File: config.mk
export PLATFORM = asap7
export DESIGN_NAME = gin_leak_scheduler
export DESIGN_NICKNAME = d
export VERILOG_FILES = /design/src/rtl/gin_leak_scheduler.sv
export SDC_FILE = /design/constraint.sdc
export NUM_CORES = 1
export LEC_CHECK = 0
export BUFFER_PORTS_ARGS = -buffer_cell BUFx4_ASAP7_75t_R
export CAP_MARGIN = 20
export CORE_MARGIN = 1
export CORE_UTILIZATION = 40
export CORNER = BC
export CTS_BUF_LIST = BUFx8_ASAP7_75t_R BUFx16f_ASAP7_75t_R
export DETAILED_ROUTE_END_ITERATION = 16
export GPL_TIMING_DRIVEN = 1
export PLACE_DENSITY = 0.66
export RECOVER_POWER = 50
export SLEW_MARGIN = 20
export SYNTH_ARGS = -nofsm -noshare
export SYNTH_HDL_FRONTEND = slang
export SYNTH_SLANG_ARGS = --single-unit
export TNS_END_PERCENT = 1
File: constraint.sdc
# times in ps, capacitances in fF
create_clock -name Clock_i -period 283 [get_ports Clock_i]
set_input_delay 42.45 -clock Clock_i [delete_from_list [all_inputs] [get_ports Clock_i]]
set_output_delay 42.45 -clock Clock_i [all_outputs]
set_load 0.5 [all_outputs]
File: src/rtl/gin_leak_scheduler.sv
// gin_leak_scheduler
//   Walks every neuron's inhibitory conductance (gin) once per timestep:
//   read gin from the state RAM, pass it through the shared combinational
//   leak unit, and write the decayed value back to the same address.
//   Sustains one neuron per clock; a high Pause yields the RAM read port.
//
// Ports
//   Clock_i, Reset_i          clock (rising edge), synchronous active-high reset
//   Start_i                   one-cycle pulse that begins a sweep (ignored while busy)
//   NeuronCount_i, DeltaT_i,
//   Taugin_i                  sweep configuration, latched on Start_i
//   Pause_i                   another RAM requester is active; hold off new reads
//   GinRdEn_o, GinRdAddr_o    gin RAM read request
//   GinRdData_i               read data, valid one cycle after GinRdEn_o
//   LeakGin_o, LeakDeltaT_o,
//   LeakTaugin_o              operands to the leak unit
//   LeakGinOut_i              leak unit result (combinational from the operands)
//   GinWrEn_o, GinWrAddr_o,
//   GinWrData_o               gin RAM write-back
//   Busy_o, Done_o            sweep in progress / one-cycle completion pulse

module gin_leak_scheduler #(
    parameter int INTEGER_WIDTH   = 32,
    parameter int DATA_WIDTH_FRAC = 32,
    parameter int DATA_WIDTH      = INTEGER_WIDTH + DATA_WIDTH_FRAC,
    parameter int DELTAT_WIDTH    = 4,
    parameter int NEURON_WIDTH    = 11
) (
    input  logic                     Clock_i,
    input  logic                     Reset_i,
    input  logic                     Start_i,
    input  logic [NEURON_WIDTH-1:0]  NeuronCount_i,
    input  logic [DELTAT_WIDTH-1:0]  DeltaT_i,
    input  logic [INTEGER_WIDTH-1:0] Taugin_i,
    input  logic                     Pause_i,
    output logic                     GinRdEn_o,
    output logic [NEURON_WIDTH-1:0]  GinRdAddr_o,
    input  logic [DATA_WIDTH-1:0]    GinRdData_i,
    output logic [DATA_WIDTH-1:0]    LeakGin_o,
    output logic [DELTAT_WIDTH-1:0]  LeakDeltaT_o,
    output logic [INTEGER_WIDTH-1:0] LeakTaugin_o,
    input  logic [DATA_WIDTH-1:0]    LeakGinOut_i,
    output logic                     GinWrEn_o,
    output logic [NEURON_WIDTH-1:0]  GinWrAddr_o,
    output logic [DATA_WIDTH-1:0]    GinWrData_o,
    output logic                     Busy_o,
    output logic                     Done_o
);

    typedef enum logic [1:0] {IDLE, SWEEP, DRAIN, DONE} state_e;

    state_e                   state_q;
    logic [NEURON_WIDTH-1:0]  rd_ptr_q;
    logic [NEURON_WIDTH-1:0]  cnt_q;
    logic [DELTAT_WIDTH-1:0]  dt_q;
    logic [INTEGER_WIDTH-1:0] tau_q;
    logic [2:1]               vld_pipe_q;   // [1] = S1 valid, [2] = S2 valid
    logic [NEURON_WIDTH-1:0]  s1_addr_q;
    logic [NEURON_WIDTH-1:0]  s2_addr_q;
    logic [DATA_WIDTH-1:0]    s2_data_q;
    logic [DATA_WIDTH-1:0]    gin_hold_q;   // last S1 operand, keeps LeakGin steady when idle
    logic                     busy_q;
    logic                     done_q;

    logic rd_en;
    logic last_rd;

    // Pause acts in the same cycle it is seen, so the read strobe is decoded
    // from state plus Pause rather than registered.
    assign rd_en   = (state_q == SWEEP) && !Pause_i;
    assign last_rd = (rd_ptr_q == cnt_q - NEURON_WIDTH'(1));

    always_ff @(posedge Clock_i) begin
        if (Reset_i) begin
            state_q    <= IDLE;
            rd_ptr_q   <= '0;
            cnt_q      <= '0;
            dt_q       <= '0;
            tau_q      <= '0;
            vld_pipe_q <= '0;
            s1_addr_q  <= '0;
            s2_addr_q  <= '0;
            s2_data_q  <= '0;
            gin_hold_q <= '0;
            busy_q     <= 1'b0;
            done_q     <= 1'b0;
        end else begin
            vld_pipe_q <= {vld_pipe_q[1], rd_en};
            if (rd_en) begin
                s1_addr_q <= rd_ptr_q;
            end
            if (vld_pipe_q[1]) begin
                s2_addr_q  <= s1_addr_q;
                // A zero time constant makes the leak result meaningless;
                // write the value back untouched instead.
                s2_data_q  <= (tau_q == '0) ? GinRdData_i : LeakGinOut_i;
                gin_hold_q <= GinRdData_i;
            end

            case (state_q)
                IDLE: begin
                    if (Start_i) begin
                        cnt_q    <= NeuronCount_i;
                        dt_q     <= DeltaT_i;
                        tau_q    <= Taugin_i;
                        rd_ptr_q <= '0;
                        if (NeuronCount_i == '0) begin
                            state_q <= DONE;
                            done_q  <= 1'b1;
                        end else begin
                            state_q <= SWEEP;
                            busy_q  <= 1'b1;
                        end
                    end
                end
                SWEEP: begin
                    if (rd_en) begin
                        rd_ptr_q <= rd_ptr_q + NEURON_WIDTH'(1);
                        if (last_rd) begin
                            state_q <= DRAIN;
                        end
                    end
                end
                DRAIN: begin
                    // Once S1 is empty the S2 write retires this cycle, so
                    // Done lands the cycle after the final write.
                    if (!vld_pipe_q[1]) begin
                        state_q <= DONE;
                        busy_q  <= 1'b0;
                        done_q  <= 1'b1;
                    end
                end
                DONE: begin
                    state_q <= IDLE;
                    done_q  <= 1'b0;
                end
                default: begin
                    state_q <= IDLE;
                    busy_q  <= 1'b0;
                    done_q  <= 1'b0;
                end
            endcase
        end
    end

    assign GinRdEn_o    = rd_en;
    assign GinRdAddr_o  = rd_ptr_q;
    assign LeakGin_o    = vld_pipe_q[1] ? GinRdData_i : gin_hold_q;
    assign LeakDeltaT_o = dt_q;
    assign LeakTaugin_o = tau_q;
    assign GinWrEn_o    = vld_pipe_q[2];
    assign GinWrAddr_o  = s2_addr_q;
    assign GinWrData_o  = s2_data_q;
    assign Busy_o       = busy_q;
    assign Done_o       = done_q;

endmodule

File: asap7_excerpts/config.mk
# Excerpt of asap7/config.mk
# A value set with ?= is a default, which the design's own settings replace.
export DONT_USE_CELLS          = *x1p*_ASAP7* *xp*_ASAP7*
export DONT_USE_CELLS          += SDF* ICG*
export MIN_ROUTING_LAYER       ?= M2
export MIN_CLK_ROUTING_LAYER   ?= M4
export MAX_ROUTING_LAYER       ?= M7
File: asap7_excerpts/tech.lef
# Excerpt of asap7/lef/asap7_tech_1x_201209.lef
LAYER M2
  TYPE ROUTING ;
  DIRECTION HORIZONTAL ;
  WIDTH 0.018 ;
  PITCH 0.045 0.036 ;
END M2
LAYER M3
  TYPE ROUTING ;
  DIRECTION VERTICAL ;
  PITCH 0.036 ;
  WIDTH 0.018 ;
END M3
LAYER M4
  TYPE ROUTING ;
  DIRECTION HORIZONTAL ;
  PITCH 0.048 ;
  WIDTH 0.024 ;
END M4
LAYER M5
  TYPE ROUTING ;
  DIRECTION VERTICAL ;
  PITCH 0.048 ;
  WIDTH 0.024 ;
END M5
LAYER M6
  TYPE ROUTING ;
  DIRECTION HORIZONTAL ;
  PITCH 0.064 ;
  WIDTH 0.032 ;
END M6
LAYER M7
  TYPE ROUTING ;
  DIRECTION VERTICAL ;
  PITCH 0.064 ;
  WIDTH 0.032 ;
  TYPE ROUTING ;
  DIRECTION VERTICAL ;
END M7
# Excerpt of asap7/lef/asap7sc7p5t_28_R_1x_220121a.lef
SITE asap7sc7p5t
  CLASS CORE ;
  SIZE 0.054 BY 0.270 ;
END asap7sc7p5t
File: asap7_excerpts/setRC.tcl
# Excerpt of asap7/setRC.tcl
# kohm/um and fF/um, for estimates until the routed wires are extracted.
set_layer_rc -layer M2 -resistance 4.62311E-02 -capacitance 1.84542E-01
set_layer_rc -layer M3 -resistance 3.63251E-02 -capacitance 1.53955E-01
set_layer_rc -layer M4 -resistance 2.03083E-02 -capacitance 1.89434E-01
set_layer_rc -layer M5 -resistance 1.93005E-02 -capacitance 1.71593E-01
set_layer_rc -layer M6 -resistance 1.18619E-02 -capacitance 1.76146E-01
set_layer_rc -layer M7 -resistance 1.25311E-02 -capacitance 1.47030E-01
set_wire_rc -signal -resistance 3.23151E-02 -capacitance 1.73323E-01
set_wire_rc -clock -resistance 5.13971E-02 -capacitance 1.44549E-01
File: asap7_excerpts/cells.lib
/* Excerpt of the cell library that the flow read, with its values unchanged. It holds, for a
   selection of cell families, the type with the most instances after synthesis of the first run.
   Some cells of the worst setup path after synthesis of the first run are included. Some of that
   path's arcs have their delay table, with only the index points near the path's slews and loads.
   Of an arc's conditions, only those that set its delay on the path are kept. Further tables are
   examples, with their first few index points only. Units and nominal conditions, the same in each
   file, are given once. Everything else is left out. */
/* asap7/lib/NLDM/asap7sc7p5t_OA_RVT_FF_nldm_211120.lib.gz */
library (asap7sc7p5t_OA_RVT_FF_nldm_211120) {
  delay_model : table_lookup;
  capacitive_load_unit (1,ff);
  leakage_power_unit : "1pW";
  time_unit : "1ps";
  voltage_unit : "1V";
  nom_temperature : 0;
  nom_voltage : 0.77;
  operating_conditions (PVT_0P77V_0C) {
    process : 1;
    temperature : 0;
    voltage : 0.77;
  }
  cell (OA211x2_ASAP7_75t_R) {
    area : 0.11664;
    leakage_power () {
      value : 109.87;
    }
    pin (Y) {
      direction : output;
      function : "(A1 * B * C) + (A2 * B * C)";
      max_capacitance : 92.16;
    }
    pin (A1) {
      direction : input;
      capacitance : 0.541166;
    }
    pin (A2) {
      direction : input;
      capacitance : 0.570419;
    }
    pin (B) {
      direction : input;
      capacitance : 0.437017;
    }
    pin (C) {
      direction : input;
      capacitance : 0.447261;
    }
  }
}
/* asap7/lib/NLDM/asap7sc7p5t_SIMPLE_RVT_FF_nldm_211120.lib.gz */
library (asap7sc7p5t_SIMPLE_RVT_FF_nldm_250407) {
  lu_table_template (delay_template_7x7) {
    variable_1 : input_net_transition;
    variable_2 : total_output_net_capacitance;
  }
  power_lut_template (power_template_7x7) {
    variable_1 : input_transition_time;
    variable_2 : total_output_net_capacitance;
  }
  cell (AND4x2_ASAP7_75t_R) {
    area : 0.11664;
    pin (Y) {
      direction : output;
      function : "(A * B * C * D)";
      max_capacitance : 92.16;
      timing () {
        related_pin : "C";
        timing_sense : positive_unate;
        timing_type : combinational;
        cell_fall (delay_template_7x7) {
          index_1 ("10, 20");
          index_2 ("1.44, 2.88");
          values ( \
            "14.9446, 17.0871", \
            "18.1571, 20.2984" \
          );
        }
      }
    }
    pin (A) {
      direction : input;
      capacitance : 0.656848;
    }
    pin (B) {
      direction : input;
      capacitance : 0.613642;
    }
    pin (C) {
      direction : input;
      capacitance : 0.611367;
    }
    pin (D) {
      direction : input;
      capacitance : 0.629098;
    }
  }
  cell (NAND2x1_ASAP7_75t_R) {
    area : 0.08748;
    cell_leakage_power : 73.0228;
    leakage_power () {
      value : 73.0228;
    }
    pin (Y) {
      direction : output;
      function : "(!A) + (!B)";
      max_capacitance : 46.08;
      internal_power () {
        related_pin : "B";
        rise_power (power_template_7x7) {
          index_1 ("5, 10, 20");
          index_2 ("0.72, 1.44");
          values ( \
            "0.258992, 0.283162", \
            "0.236216, 0.257186", \
            "0.228164, 0.240709" \
          );
        }
      }
    }
    pin (A) {
      direction : input;
      capacitance : 1.07898;
    }
    pin (B) {
      direction : input;
      capacitance : 1.08055;
    }
  }
  cell (OR5x1_ASAP7_75t_R) {
    area : 0.11664;
    pin (Y) {
      direction : output;
      function : "(A) + (B) + (C) + (D) + (E)";
      max_capacitance : 46.08;
      timing () {
        related_pin : "E";
        timing_sense : positive_unate;
        timing_type : combinational;
        cell_fall (delay_template_7x7) {
          index_1 ("5, 10, 20");
          index_2 ("0.72, 1.44");
          values ( \
            "31.5083, 34.6834", \
            "32.3439, 35.5111", \
            "33.7983, 36.968" \
          );
        }
      }
    }
    pin (A) {
      direction : input;
      capacitance : 0.56734;
    }
    pin (B) {
      direction : input;
      capacitance : 0.522478;
    }
    pin (C) {
      direction : input;
      capacitance : 0.520474;
    }
    pin (D) {
      direction : input;
      capacitance : 0.52088;
    }
    pin (E) {
      direction : input;
      capacitance : 0.561649;
    }
  }
  cell (XNOR2x2_ASAP7_75t_R) {
    area : 0.16038;
    pin (Y) {
      direction : output;
      function : "(A * B) + (!A * !B)";
      max_capacitance : 92.16;
      timing () {
        related_pin : "A";
        timing_sense : negative_unate;
        timing_type : combinational;
        when : "!B";
        cell_fall (delay_template_7x7) {
          index_1 ("20, 40");
          index_2 ("1.44, 2.88, 5.76");
          values ( \
            "28.2334, 30.7988, 35.0457", \
            "31.4746, 34.0404, 38.2794" \
          );
        }
      }
    }
    pin (A) {
      direction : input;
      capacitance : 1.08224;
    }
    pin (B) {
      direction : input;
      capacitance : 1.01434;
    }
  }
}
/* asap7/lib/NLDM/asap7sc7p5t_SEQ_RVT_FF_nldm_220123.lib */
library (asap7sc7p5t_SEQ_RVT_FF_nldm_220123) {
  lu_table_template (delay_template_7x7) {
    variable_1 : input_net_transition;
    variable_2 : total_output_net_capacitance;
  }
  power_lut_template (passive_power_template_7x1) {
    variable_1 : input_transition_time;
  }
  cell (DFFHQNx1_ASAP7_75t_R) {
    area : 0.2916;
    leakage_power () {
      value : 150.698;
    }
    pin (QN) {
      direction : output;
      function : "IQN";
      max_capacitance : 46.08;
      timing () {
        related_pin : "CLK";
        timing_sense : non_unate;
        timing_type : rising_edge;
        cell_rise (delay_template_7x7) {
          index_1 ("5, 10, 20");
          index_2 ("2.88, 5.76, 11.52");
          values ( \
            "42.5329, 51.6495, 67.6078", \
            "44.0722, 53.2093, 69.1807", \
            "46.6707, 55.7888, 71.7458" \
          );
        }
      }
    }
    pin (CLK) {
      direction : input;
      capacitance : 0.52201;
      internal_power () {
        when : "(!D * !QN)";
        fall_power (passive_power_template_7x1) {
          index_1 ("5, 10, 20");
          values ( \
            "0.729938, 0.724046, 0.718802" \
          );
        }
      }
    }
    pin (D) {
      direction : input;
      capacitance : 0.62135;
    }
    ff (IQN,IQNN) {
      clocked_on : "CLK";
      next_state : "!D";
    }
  }
}
* Yosys cells after proc, flatten, opt, wreduce, memory -nomap -nowiden
Index checks and enable logic that the tools add are counted.
Storage, ports and cells: flip-flop bits (word level) 214, bits of input ports 179, logic and storage cells 56
Operators by class: $add $sub $neg 2, equality and inequality tests 10, muxes and demuxes 19, reduce and logical (&&, ||, !) cells 13
Operators with widths (number):
- 64-bit two-way mux | 2
- 32-bit logical NOT | 1
- 11-bit two-way mux | 2
- 11-bit one-hot mux with 2 select lines | 1
- 2-bit inequality test, second input constant | 6
- 4-bit AND reduction | 3
- 11-bit by 1-bit adder with 11-bit output, second input constant | 1
- 11-bit == test | 1
- 11-bit logical NOT | 1
- 11-bit by 1-bit subtractor with 11-bit output, second input constant | 1
- 2-bit two-way mux | 5
- 2-bit one-hot mux with 4 select lines | 1
- 1-bit two-way mux | 6
- 2-bit == test, second input constant | 2
- 2-bit nonzero test | 2
- 1-bit one-hot mux with 3 select lines | 1
- 3-bit AND reduction | 1
- 3-bit nonzero test | 1
- 2-bit by 1-bit == test with 1-bit output, second input constant | 1
- 2-bit logical NOT | 1
- 1-bit one-hot mux with 2 select lines | 1
- 2-bit AND reduction | 1
- 1-bit logical AND | 1
- 1-bit logical NOT | 1

* Longest topological paths before layout
Gate-level depths: netlist of the first run.
depth after elaboration 5, mapped depth 8

* Worst setup path after synthesis of the first run
Ideal clock, no wire load.
path kind register -> register, start register cnt_q[0], end register state_q[0], setup time 5.7 ps, arrival 219.3 ps, required time 277.3 ps, setup slack 57.9 ps, cell stages (with the launch flop) 7, clock period less this slack 225.1 ps, path through DFFHQNx1 > AND4x1 > XNOR2x2 > OR5x1 > OR4x1 > OR5x1 > AND4x2
Between the ends: longest elaborated chain between the ends 4
Ends and longest elaborated chain:
- from (decl) | line 54 | logic [NEURON_WIDTH-1:0] cnt_q;
- from (signal assigned) | line 103 | cnt_q <= NeuronCount_i;
- 11-bit by 1-bit subtractor with 11-bit output | line 71 | assign last_rd = (rd_ptr_q == cnt_q - NEURON_WIDTH'(1));
- 11-bit == test | line 71
- 2-bit inequality test (no source line)
- 4-bit AND reduction (no source line)
- to (signal assigned) | line 75 | state_q <= IDLE;
- to (signal assigned) | line 108 | state_q <= DONE;
- to (signal assigned) | line 111 | state_q <= SWEEP;
- to (decl) | line 52 | state_e state_q;
No other way between the ends. A chain may end at the register's enable or synchronous reset.

* Worst setup path in the final report of the first run
start register vld_pipe_q[1] in the netlist's numbering, end output LeakGin_o[15]
Between the ends: longest elaborated chain between the ends 1
Ends and longest elaborated chain:
- from (decl) | line 57 | logic [2:1] vld_pipe_q;
- from (signal assigned) | line 88 | vld_pipe_q <= {vld_pipe_q[1], rd_en};
- 64-bit two-way mux
- to (decl) | line 39 | output logic [DATA_WIDTH-1:0] LeakGin_o,
No other way between the ends.

* The excerpt's cells in the synthesized netlist of the first run
Instances and area:
- DFFHQNx1 | number 214, area of all instances 62.402 um^2
- NAND2x1 | number 202, area of all instances 17.671 um^2
- OA211x2 | number 139, area of all instances 16.213 um^2
- XNOR2x2 | number 18, area of all instances 2.887 um^2
- OR5x1 | number 3, area of all instances 0.350 um^2
- AND4x2 | number 1, area of all instances 0.117 um^2
- types not in the excerpt (25) | number 553, area of all instances 46.773 um^2
- all cells | number 1130, area of all instances 146.412 um^2

* Worst setup path after synthesis of the first run, arc by arc
Ideal clock, no wire load.
Launch: path kind register -> register, launch clock arrival 0.0 ps
Arc by arc:
- DFFHQNx1 | pins CLK -> QN, edges rise -> rise, input transition 0.0 ps, load 4.83 fF, cell delay 47.2 ps
- AND4x1 | pins A -> Y, edges rise -> rise, input transition 36.8 ps, load 4.68 fF, cell delay 39.1 ps
- XNOR2x2 | pins A -> Y, edges rise -> fall, input transition 33.7 ps, load 1.19 fF, cell delay 30.0 ps
- OR5x1 | pins E -> Y, edges fall -> fall, input transition 8.4 ps, load 0.63 fF, cell delay 31.7 ps
- OR4x1 | pins D -> Y, edges fall -> fall, input transition 10.8 ps, load 0.56 fF, cell delay 25.8 ps
- OR5x1 | pins E -> Y, edges fall -> fall, input transition 9.1 ps, load 0.60 fF, cell delay 31.7 ps
- AND4x2 | pins C -> Y, edges fall -> fall, input transition 10.7 ps, load 0.62 fF, cell delay 13.9 ps
End of the path: arrival 219.3 ps, required time 277.3 ps, setup slack 57.9 ps

==> results.md, run 1 <==
- The worst min-delay path category is in2reg.
- The count of clock tree sinks is between 200 and 250.
- The worst-margin pin slew is ~340 ps.
- The net count of the finished layout is 1643.
- In the routed layout, each cell is associated on average with a via count of around 6.7.
- The worst setup margin is -0.717 ps.
- Clock tree synthesis inserted a total of 27 buffers.
- Synthesis produced a netlist with a net count of 1309.
- The number of nets with antenna violations after routing is 0.
- The count of buffers added by post-CTS timing repair for setup is 0.
- The number of top-level pins is between 300 and 400.
- Counting flops and latches in the post-synthesis netlist gives 214.
- The setup clock skew after layout is 4.19 ps.
- TritonCTS built the clock tree.
- The largest area contributor in the synthesized netlist is DFFHQNx1_ASAP7_75t_R.
- The critical path class is reg2out.
- In this run the clock root is driven by a BUFx8_ASAP7_75t_R.
- The count of buffers added on input and output ports is around 370.
- The signal on the critical path passes through INVx3 > BUFx10 > NAND2x1 > OAI21x1 > BUFx4.
- The first global-routing pass estimated 5.55 mm of wire.
- The total power per unit cell area is about 17000 nW/um2.
- After synthesis, the largest area contributor takes up roughly 43% of total cell area.
- In this run, the number of DRC markers left after iteration 0 of detailed routing was 184.
- For this run the aggregate overflow at the end of global routing stands at 0.
- From synthesis to final layout, the design area changed by 30.5%.
- Clock-pin slew was measured on the worst setup and hold paths at 12 ps.
- By area the synthesized netlist is led by DFFHQNx1_ASAP7_75t_R, NAND2x1_ASAP7_75t_R, OA211x2_ASAP7_75t_R.
- The worst slew margin relative to its limit is -5.97%.
- Of all flip-flops after synthesis, the portion carrying an async set or reset was 0%.
- The family of cells with the greatest summed delay on the critical path is buffers and inverters.
- The placed instance count is between 1500 and 2000.
- The combined global-route utilization of all metal layers is a little under a tenth.
- The maximum number of buffers from clock root to sink is 3.
- The fraction of layout cells with a size suffix above 1 is between 40% and 50%.
- For this run, the number of Yosys warnings is 1.
- The level count of the clock H-tree is 1.
- The data required time of the worst path is 241 ps.
- The floorplan die width is between 20 and 25 um.
- Setup repair after global routing could not meet its margin everywhere.
- The largest individual stage delay along the critical path comes from the cell DFFHQNx3_ASAP7_75t_R.
- The final hold violation count is 0.
- The delay of the slowest critical-path stage is roughly 50 ps.
- The cell leakage power is approximately 130 nW.
- The count of TritonRoute iterations in the first routing pass is 4.
- The portion of the post-synthesis area used by sequential elements is between 40% and 50%.
- The average cell area after synthesis is approximately 0.13 um2.
- The final weighted congestion in routability-driven placement is ~0.55.
- The data arrival time of the critical path is about 240 ps.
- The die covers around 450 um2.
- The post-layout instance count excluding filler cells is roughly 1600.
- The max-slew violation count is 30.
- The checks that failed: slew limit, setup timing.
- The number of maximum-capacitance violations is 0.
- The buffering stage count on the worst path with inverters included is 3.
- Summing over every cut layer, the via total after detailed routing is 10900.
- The most used flip-flop cell after synthesis is DFFHQNx1_ASAP7_75t_R.
- The number of global-route vias before repair came to 10100.
- At the later pin of the worst-skew pair, clock insertion delay measures ~62 ps.
- Entering global routing, the biggest net connects 130 pins.
- The number of distinct library cell variants in the gate-level netlist after synthesis is 31.
- The final critical delay including setup and external delays is between 200 and 300 ps.
- The final count of negative-setup-slack endpoints is 2.
- In this run the cell area of the synthesized design comes to 146 um2.
- The flow ran to the end, but the final reports show violations.
- For this configuration, the core starts out at a cell density of around 40%.
- The height of the chip is approximately 21 um.
- The cell count after synthesis came out at 1130.
- The routed wire length is approximately 3.6 mm.
- Across the VDD grid, the largest voltage drop is just over 4 mV.
- After detailed routing, the average wire length per cell comes to about 2.2 um.
- The top achievable clock speed is 3.52 GHz.
- The final critical path takes up 100% of the cycle.
- After legalization and detailed placement, the total HPWL measured around 2.7 mm.
- The critical path launch point type is a flop.
- In this run the standard cell core region covers approximately 360 um2.
- The total number of placement rows is 70.
- The antenna diode count is 0.
- Of all nets on the critical path, the largest fanout is 34.
- The type of destination of the critical path is an output port.
- After detailed routing, the number of remaining DRC violations is 0.
- The design draws between 0.003 and 0.004 W.
## per-stage QoR
stage	area (um2)	utilization, %	hold slack [ps]	worst slack [ps]	TNS [ps]
3_3_place_gp	184	51.0	44.2	43.7	0
4_1_cts	191	53.0	2.41	2.42	0
2_1_floorplan	146	-	40.5	57.9	0
6_report	191	53.0	5.49	-0.717	-0.914
5_1_grt	191	53.0	0.634	-12.5	-60.4
3_5_place_dp	184	51.0	44.8	43.3	0
## cell type report
class                           instances  area, um2
Clock buffer                           35       6.12
Clock inverter                         10      0.758
Fill cell                            1918        169
Inverter                              135       5.93
Multi-Input combinational cell        699       71.6
Sequential cell                       214       62.4
Tap cell                              140       4.08
Timing Repair Buffer                  387       40.1
## logic make-up after synthesis
group / Yosys count / synth area share [%]
AND/OR/NAND/NOR: 394 / 25.2
AO/OA/AOI/OAI: 285 / 21.4
buffers and inverters: 217 / 8.60
XOR/XNOR: 19 / 2.08
adder cells (fa/ha/maj): 1 / 0.0896
flip-flops: 214 / 42.6
## registers in the layout (all words and copies together) (netlist names), 2 cells and up
| signal | cells |
|---|---|
| cnt_q | 11 |
| gin_hold_q | 64 |
| state_q | 2 |
| GinWrData_o | 64 |
| vld_pipe_q | 2 |
| LeakTaugin_o | 32 |
| GinWrAddr_o | 11 |
| GinRdAddr_o | 11 |
| LeakDeltaT_o | 4 |
| s1_addr_q | 11 |
## power breakdown
group          internal (W)  total [W]  switching [W]  leakage [nW]
combinational      0.000476   0.000788       0.000312          90.0
sequential          0.00130    0.00138      0.0000778          35.1
clock              0.000566   0.000992       0.000426          5.62
total               0.00234    0.00316       0.000816           131
## synthesized netlist by cell type (2+ instances only)
cell                  instances
AND2x2_ASAP7_75t_R          120
AND2x4_ASAP7_75t_R           20
AND3x1_ASAP7_75t_R            9
AND4x1_ASAP7_75t_R            8
AND5x1_ASAP7_75t_R            2
AND5x2_ASAP7_75t_R            2
AO21x1_ASAP7_75t_R           67
AOI21x1_ASAP7_75t_R           6
BUFx2_ASAP7_75t_R            71
BUFx6f_ASAP7_75t_R            9
DFFHQNx1_ASAP7_75t_R        214
INVx1_ASAP7_75t_R           135
NAND2x1_ASAP7_75t_R         202
NAND3x1_ASAP7_75t_R           2
NOR2x1_ASAP7_75t_R            3
OA211x2_ASAP7_75t_R         139
OA21x2_ASAP7_75t_R            3
OAI21x1_ASAP7_75t_R          69
OR3x1_ASAP7_75t_R             7
OR4x1_ASAP7_75t_R            12
OR5x1_ASAP7_75t_R             3
XNOR2x2_ASAP7_75t_R          18
## metal layers
layer,wire [um],global-route usage [%],vias to the layer above
M1,-,-,4363
M6,0,0,0
M3,1440,15.9,664
M4,428,4.85,241
M2,1490,22.5,5599
M5,252,4.07,0
M7,0,0,-
## final timing paths
check / startpoint / end / slack (ps) / cells past startpoint
min reg2reg: GinRdAddr_o[7]$_SDFFE_PP0P_ / GinRdAddr_o[7]$_SDFFE_PP0P_ / 45 / 1
max reg2reg: vld_pipe_q[1]$_SDFF_PP0_ / GinWrData_o[51]$_SDFFE_PP0P_ / 18 / 3
min: Taugin_i[29] / LeakTaugin_o[29]$_SDFFE_PP0P_ / 5 / 2
max: vld_pipe_q[1]$_SDFF_PP0_ / LeakGin_o[15] / -0.7 / 5
## cell usage in the layout (no fill, tap or decap), types with 2 or more instances in the layout
cell and n:
XNOR2x2_ASAP7_75t_R 18, BUFx2_ASAP7_75t_R 2, BUFx4_ASAP7_75t_R 368, INVx3_ASAP7_75t_R 2
DFFHQNx1_ASAP7_75t_R 213, AND5x1_ASAP7_75t_R 2, AO21x1_ASAP7_75t_R 67, OA21x2_ASAP7_75t_R 3
INVx1_ASAP7_75t_R 141, OR4x1_ASAP7_75t_R 12, AND4x1_ASAP7_75t_R 7, NAND2x2_ASAP7_75t_R 3
OA211x2_ASAP7_75t_R 139, AOI21x1_ASAP7_75t_R 6, BUFx6f_ASAP7_75t_R 9, AND2x2_ASAP7_75t_R 120
AND3x1_ASAP7_75t_R 9, NAND2x1_ASAP7_75t_R 199, AND5x2_ASAP7_75t_R 2, OAI21x1_ASAP7_75t_R 69
OR3x1_ASAP7_75t_R 6, BUFx8_ASAP7_75t_R 35, BUFx10_ASAP7_75t_R 3, BUFx3_ASAP7_75t_R 4
AND2x4_ASAP7_75t_R 20, NOR2x1_ASAP7_75t_R 3, OR5x1_ASAP7_75t_R 3, NAND3x1_ASAP7_75t_R 2
AND4x2_ASAP7_75t_R 2
## repair_timing
| item | 4_1_cts | 5_1_grt |
|---|---|---|
| gates resized for setup | 2 | 8 |
| hold endpoints to repair | 3 | 0 |
| setup endpoints to repair | 7 | 39 |
| hold buffers | 1 | 0 |
| cloned | 0 | 0 |
(Power assumes the default switching activity.)
==> run 2, diff against run 1 <==
--- a/config.mk
+++ b/config.mk
@@ -13,7 +13,7 @@
 export CTS_BUF_LIST = BUFx8_ASAP7_75t_R BUFx16f_ASAP7_75t_R
 export DETAILED_ROUTE_END_ITERATION = 16
 export GPL_TIMING_DRIVEN = 1
-export PLACE_DENSITY = 0.66
+export PLACE_DENSITY = 0.69
 export RECOVER_POWER = 50
 export SLEW_MARGIN = 20
 export SYNTH_ARGS = -nofsm -noshare
==> run 2 against run 1 <==
The run ends with setup timing unresolved; combinational power is 1% lower; power rose by 0.82%; critical path depth unchanged; clock skew grew 1.3 ps; final cell count is 0.25% higher; clock power is essentially flat; count of clock-buffer cells in the layout up 1; routed wire length shrank 2.0%; sequential power hardly changed; non-clock buffer count is 1 higher; critical path type unchanged; critical endpoint is now LeakGin_o[3]; largest power group unchanged.
==> results.md, run 2 (synthesis gave the netlist of run 1 again) <==
- Dividing the final minimum period by the clock period gives 104%.
- From bottom edge to top edge, the die measures ~21 um.
- The number of buffer cells added on primary ports is around 370.
- The maximum fanout encountered on the critical timing path is 50.
- For the final database, setup skew stands at about 5.5 ps.
- The area growth from synthesis to layout is 30.6%.
- In this run the post-CTS setup repair buffer count came out at 0.
- The data arrival time of the critical path is ~250 ps.
- The delay of the slowest critical-path stage is 50 ps.
- The worst setup path is launched from a flop.
- The worst-case hold slack is just under 5 ps.
- The number of nets with antenna violations after routing is 0.
- The per-cell routed wire length is between 2 and 2.5 um.
- Routability-driven placement finished with a final weighted congestion of ~0.56.
- The pin count of the biggest net entering global routing is 130.
- The worst setup path is captured at an output port.
- The level count of the clock H-tree is 1.
- In the routed layout, each cell is associated on average with a via count of 6.73.
- The total congestion overflow after global routing is 0.
- The post-layout total power is ~0.0032 W.
- The critical path in this run is classified as reg2out.
- The top cell types in the final layout, fill and taps aside, are BUFx4_ASAP7_75t_R, DFFHQNx1_ASAP7_75t_R, NAND2x1_ASAP7_75t_R.
- In the routed design, unresolved DRC markers number 0.
- The number of buffers added by the clock tree synthesis step is 26.
- The area of the die is 447 um2.
- The pre-antenna-repair detailed-routing pass consisted of 4 iterations.
- The final-stage net count is around 1600.
- The worst setup margin is -11.2 ps.
- The run finished, with violations left.
- The clock passes through at most 3 buffers.
- The post-route netlist has roughly 50% of its cells at a drive strength greater than 1.
- The final core utilization is between 50% and 60%.
- The first global-routing pass estimated between 5 and 6 mm of wire.
- Setup repair after global routing could not meet its margin everywhere.
- The worst slew margin relative to its limit is between 10% and 20%.
- The violation count after the first detailed-route iteration is 273.
- The routed via count is about 11000.
- The max-slew violation count is 0.
- The routed wire length is around 3.5 mm.
- Traced cell by cell, the critical path runs through INVx3 > BUFx8 > NAND2x1 > OAI21x1 > BUFx4.
- The clock slew at the register clock pins of the worst setup and hold paths is about 12 ps.
- The number of maximum-capacitance violations is 0.
- The cell leakage power is about 130 nW.
- The data required time of the worst path is 241 ps.
- The tree built by TritonCTS fans out to about 210 sinks.
- The total power per unit cell area is approximately 17000 nW/um2.
- The worst-skew pair later-pin latency is about 63 ps.
- The combined global-route utilization of all metal layers is 9.29%.
- Leaving out fill and tap cells, the most frequent cell in the layout is BUFx4_ASAP7_75t_R.
- The root buffer selected by CTS is BUFx8_ASAP7_75t_R.
- The number of global-route vias before repair came to 10100.
- In this run the core area contains 70 standard-cell rows.
- The worst min-delay path category is in2reg.
- The total area inside the core boundary comes to 360 um2.
- The cell with the largest stage delay on the worst path is DFFHQNx3_ASAP7_75t_R.
- The final count of negative-setup-slack endpoints is 13.
- The TritonCTS clock tree is built.
- The final critical delay including setup and external delays is ~290 ps.
- The final reports fail on setup timing.
- The top achievable clock speed is 3.40 GHz.
- The maximum VDD drop is approximately 4.5 mV.
- The antenna diode count is 0.
- The final hold violation count is 0.
- For the pin with the worst max-slew slack, the measured transition is approximately 290 ps.
- The initial core utilization is about two fifths.
- In this run the count of I/O pins placed on the die edge is 369.
- The die is ~21 um wide.
- The estimated wirelength of the detail-placed design is around 2.7 mm.
[run 2: changes by cell type in the layout (fill, tap and decap cells not counted), sizes merged]
| cell | previous run | this run |
|---|---|---|
| CKINVDC | 1 | 0 |
| BUF | 422 | 424 |
| INV | 144 | 147 |
[run 2: path summary, 6_finish.rpt]
| kind | slack (ps) | end | depth (start not counted) | from |
|---|---|---|---|---|
| worst max-delay path | -11 | LeakGin_o[3] | 5 | vld_pipe_q[1]$_SDFF_PP0_ |
| worst min register to register | 44 | GinRdAddr_o[7]$_SDFFE_PP0P_ | 1 | GinRdAddr_o[7]$_SDFFE_PP0P_ |
| worst max register to register | 32 | LeakTaugin_o[0]$_SDFFE_PP0P_ | 6 | state_q[1]$_SDFFE_PP0P_ |
| worst min-delay path | 5 | LeakTaugin_o[30]$_SDFFE_PP0P_ | 2 | Taugin_i[30] |
[run 2: stage by stage]
| stage | std cells | setup TNS [ps] | setup WS [ps] | area (um2) |
|---|---|---|---|---|
| 6_report | 1624 | -92.6 | -11.2 | 191 |
| 3_5_place_dp | 1573 | 0 | 41.3 | 183 |
| 4_1_cts | 1622 | 0 | 1.97 | 191 |
| 3_3_place_gp | 1573 | 0 | 43.6 | 183 |
| 5_1_grt | 1624 | -364 | -21.9 | 191 |
| 2_1_floorplan | 1130 | 0 | 57.9 | 146 |
[run 2: what timing repair did]
item,CTS,global route
gates resized for setup,0,5
hold buffers,1,0
setup endpoints to repair,0,40
endpoints found under the hold margin,3,0
[run 2: critical path: cells and delay by family, from the launching register on]
family,cells,cell delay (ps)
AOI/OAI and AO/OA,1,13
buffers and inverters,3,72
and+or+nand+nor,1,28
DFF,1,50
[run 2: layout make-up]
type	instances	area (um2)
Clock inverter	12	0.569
Clock buffer	36	6.44
Fill cell	1874	169
Multi-Input combinational cell	699	71.6
Timing Repair Buffer	388	40.1
Inverter	135	5.93
Sequential cell	214	62.4
Tap cell	140	4.08
[run 2: per-layer routing]
layer	vias up	track usage [%]	wire length, um
M3	703	16.0	1470
M4	231	5.11	441
M2	5625	20.7	1350
M7	-	0	0
M1	4367	-	-
M5	2	4.29	275
M6	0	0	0
[run 2: power by group]
part | internal [W] | leakage, nW | switching, W | total, W
Clock | 0.000596 | 5.90 | 0.000427 | 0.00102
Sequential | 0.00130 | 35.1 | 0.0000818 | 0.00138
Combinational | 0.000472 | 90.0 | 0.000307 | 0.000779
Total | 0.00237 | 131 | 0.000816 | 0.00318
==> run 3, diff against run 2 <==
--- a/config.mk
+++ b/config.mk
@@ -13,7 +13,7 @@
 export CTS_BUF_LIST = BUFx8_ASAP7_75t_R BUFx16f_ASAP7_75t_R
 export DETAILED_ROUTE_END_ITERATION = 16
 export GPL_TIMING_DRIVEN = 1
-export PLACE_DENSITY = 0.69
+export PLACE_DENSITY = 0.68
 export RECOVER_POWER = 50
 export SLEW_MARGIN = 20
 export SYNTH_ARGS = -nofsm -noshare
==> run 3 against run 2 <==
The flow now finishes without violations; sequential cell count is the same; power shrank 2.4%; critical endpoint is now LeakGin_o[37]; clock skew is 0.15 ps lower.
==> results.md, run 3 (synthesis gave the netlist of run 1 again) <==
- The area growth from synthesis to layout is 31.7%.
- The library cell used most frequently in the layout, excluding fill and tap cells, is BUFx4_ASAP7_75t_R.
- TritonCTS built the clock tree.
- The max-slew violation count came to 0.
- The critical path goes through INVx6 > BUFx24 > NAND2x2 > OAI21x1 > BUFx4.
- Of the total power, registers draw 44.5%.
- Together, buffers and inverters on the worst path number 3.
- The per-cell routed wire length is about 2.2 um.
- STA classifies the critical path startpoint as a flop.
- The root buffer selected by CTS is BUFx8_ASAP7_75t_R.
- Dividing the detail-routed via count by the number of cells gives approximately 6.7.
- The fraction of layout cells with a size suffix above 1 is between 50% and 60%.
- In this run the standard cell core region covers between 300 and 400 um2.
- Once layout is complete, the cells apart from fillers number 1632.
- The worst slew margin relative to its limit is 9.78%.
- Detailed placement ended at an HPWL of about 2.7 mm.
- The worst-case hold slack is between 4 and 5 ps.
- Combinational cells account for ~26% of the total power.
- During I/O placement, the number of pins put on the boundary was around 370.
- The worst register-to-register path begins at LeakTaugin_o[17]$_SDFFE_PP0P_.
- The final critical path takes up ~96% of the cycle.
- In the layout the commonest cells are BUFx4_ASAP7_75t_R, DFFHQNx1_ASAP7_75t_R, NAND2x1_ASAP7_75t_R.
- Setup violations remaining at the end of the flow were counted as 0.
- The number of global-route vias before repair is around 10000.
- The combined global-route utilization of all metal layers is under 10%.
- The number of antenna diodes in the final layout is 0.
- The routed via count is around 11000.
- The final-stage net count is roughly 1700.
- The count of clock tree sinks is roughly 210.
- Across the VDD grid, the largest voltage drop is between 4 and 5 mV.
- The congestion estimate from routability-driven global placement came to roughly 0.58.
- Summed over all layers, the routed wires come to approximately 3.6 mm.
- The first global-routing pass estimated approximately 5.5 mm of wire.
- The filler cell count in the final layout is between 1500 and 2000.
- The worst setup path is of the reg2out kind.
- In this run the worst hold path is classified as in2reg.
- Once the floorplan was initialized, standard cells occupied 40.6% of the core.
- The run finished with clean final reports.
- The number of buffer cells added on primary ports is about 370.
- The floorplan die width is 21.1 um.
- The clock slew at the register clock pins of the worst setup and hold paths is around 12 ps.
- Setup repair after global routing left no endpoint under its margin.
- The data arrival time of the critical path is 228 ps.
- The switching fraction of total power is about a quarter.
- The count of TritonRoute iterations in the first routing pass is 6.
- Clock latency on the worst-skew pair, taken at its later pin, is 63 ps.
- The maximum fanout encountered on the critical timing path is 30.
- At the placement stage, the worst setup path has a slack of approximately 34 ps.
- The internal power of the cells totals about 0.0023 W.
- The timing startpoint of the critical path is vld_pipe_q[1]$_SDFF_PP0_.
- The level count of the clock H-tree is 1.
- The slowest stage of the critical path is the DFFHQNx3_ASAP7_75t_R cell.
- The source of the worst hold timing path is DeltaT_i[2].
- The data required time of the worst path is 241 ps.
- In this design, the stage delay of the slowest critical-path cell is around 52 ps.
- The top achievable clock speed is between 3 and 4 GHz.
- The worst setup margin is about 12 ps.
- The fraction of power consumed by the clock network is 30.1%.
- The family of cells with the greatest summed delay on the critical path is buffers and inverters.
- The height of the chip is between 20 and 25 um.
- After the first detailed-routing iteration, the DRC count stood at between 150 and 200.
- Once detail routing completed, the nets flagged for antenna violations numbered 0.
- The pin count of the biggest net entering global routing is 98.
- The die covers about 450 um2.
- Summed over all layers, the global routing overflow is 0.
- The type of destination of the critical path is an output port.
- The final hold violation count is 0.
- Counting I/O delays and the setup requirement, the final critical path takes 271 ps.
- For this run, design rule violations remaining after detail routing come to 0.
- Between clock sinks in the finished design, the worst skew comes to roughly 5.3 ps.
- Including well taps, the total number of placed cells is around 1600.
- The maximum number of buffers from clock root to sink is 3.
- The design draws roughly 0.0031 W.
- Setup total negative slack on the finished layout was measured at 0 ps.
- For the pin with the worst max-slew slack, the measured transition is between 200 and 300 ps.
- The number of maximum-capacitance violations is 0.
- The number of buffers added by the clock tree synthesis step is 26.
- The total power per unit cell area is around 16000 nW/um2.
- The total net switching power is ~0.0008 W.
- The cell leakage power is around 130 nW.
- The total number of placement rows is 70.
## run 3: layout make-up
| type | instances | area, um2 | share of cell area [%] |
|---|---|---|---|
| Clock buffer | 32 | 5.60 | 2.90 |
| Clock inverter | 12 | 0.569 | 0.295 |
| Inverter | 135 | 5.98 | 3.10 |
| Multi-Input combinational cell | 699 | 73.0 | 37.8 |
| Sequential cell | 214 | 62.4 | 32.4 |
| Tap cell | 140 | 4.08 | 2.12 |
| Timing Repair Buffer | 400 | 41.3 | 21.4 |
## run 3: power groups by stage
stage / registers, W / logic, W / clock network (W)
after floorplan: 0.00140 / 0.000490 / 0
after global placement: 0.00142 / 0.000773 / 0
after detailed placement: 0.00142 / 0.000775 / 0
after CTS: 0.00138 / 0.000778 / 0.000949
after global routing: 0.00139 / 0.000830 / 0.000985
final: 0.00138 / 0.000791 / 0.000934
## run 3: worst paths after layout
check	endpoint	slack, ps	cells after the start
hold / removal	LeakDeltaT_o[2]$_SDFFE_PP0P_	4	2
hold reg to reg	GinRdAddr_o[7]$_SDFFE_PP0P_	45	1
setup / recovery	LeakGin_o[37]	12	5
setup reg to reg	GinWrData_o[15]$_SDFFE_PP0P_	30	7
## run 3: stage by stage
step                      utilization [%]  area [um2]
final                                53.5         193
after global routing                 53.5         193
after CTS                            52.8         190
after detailed placement             51.1         184
after global placement               51.1         184
after floorplan                         -         146
## run 3: worst register-to-register path, delay by kind of cell, from the launching register on
kind	cells	stage delay (ps)
simple gates	4	141
buf+inv	1	27
compound gates	2	29
flops	1	44
## run 3: per-layer routing
| layer | vias up | routed length [um] | global-route usage [%] | part of all wire [%] |
|---|---|---|---|---|
| M2 | 5515 | 1410 | 21.2 | 39 |
| M5 | 4 | 287 | 4.78 | 8.0 |
| M6 | 0 | 0 | 0 | 0 |
| M1 | 4387 | - | - | - |
| M3 | 714 | 1480 | 16.0 | 41 |
| M4 | 241 | 432 | 4.80 | 12 |
| M7 | - | 0 | 0 | 0 |
## run 3: timing repair
item | CTS | global route
resized for setup | 0 | 32
hold endpoints to repair | 3 | 8
setup endpoints to repair | 0 | 38
hold buffers | 1 | 8
setup buffers | 0 | 4
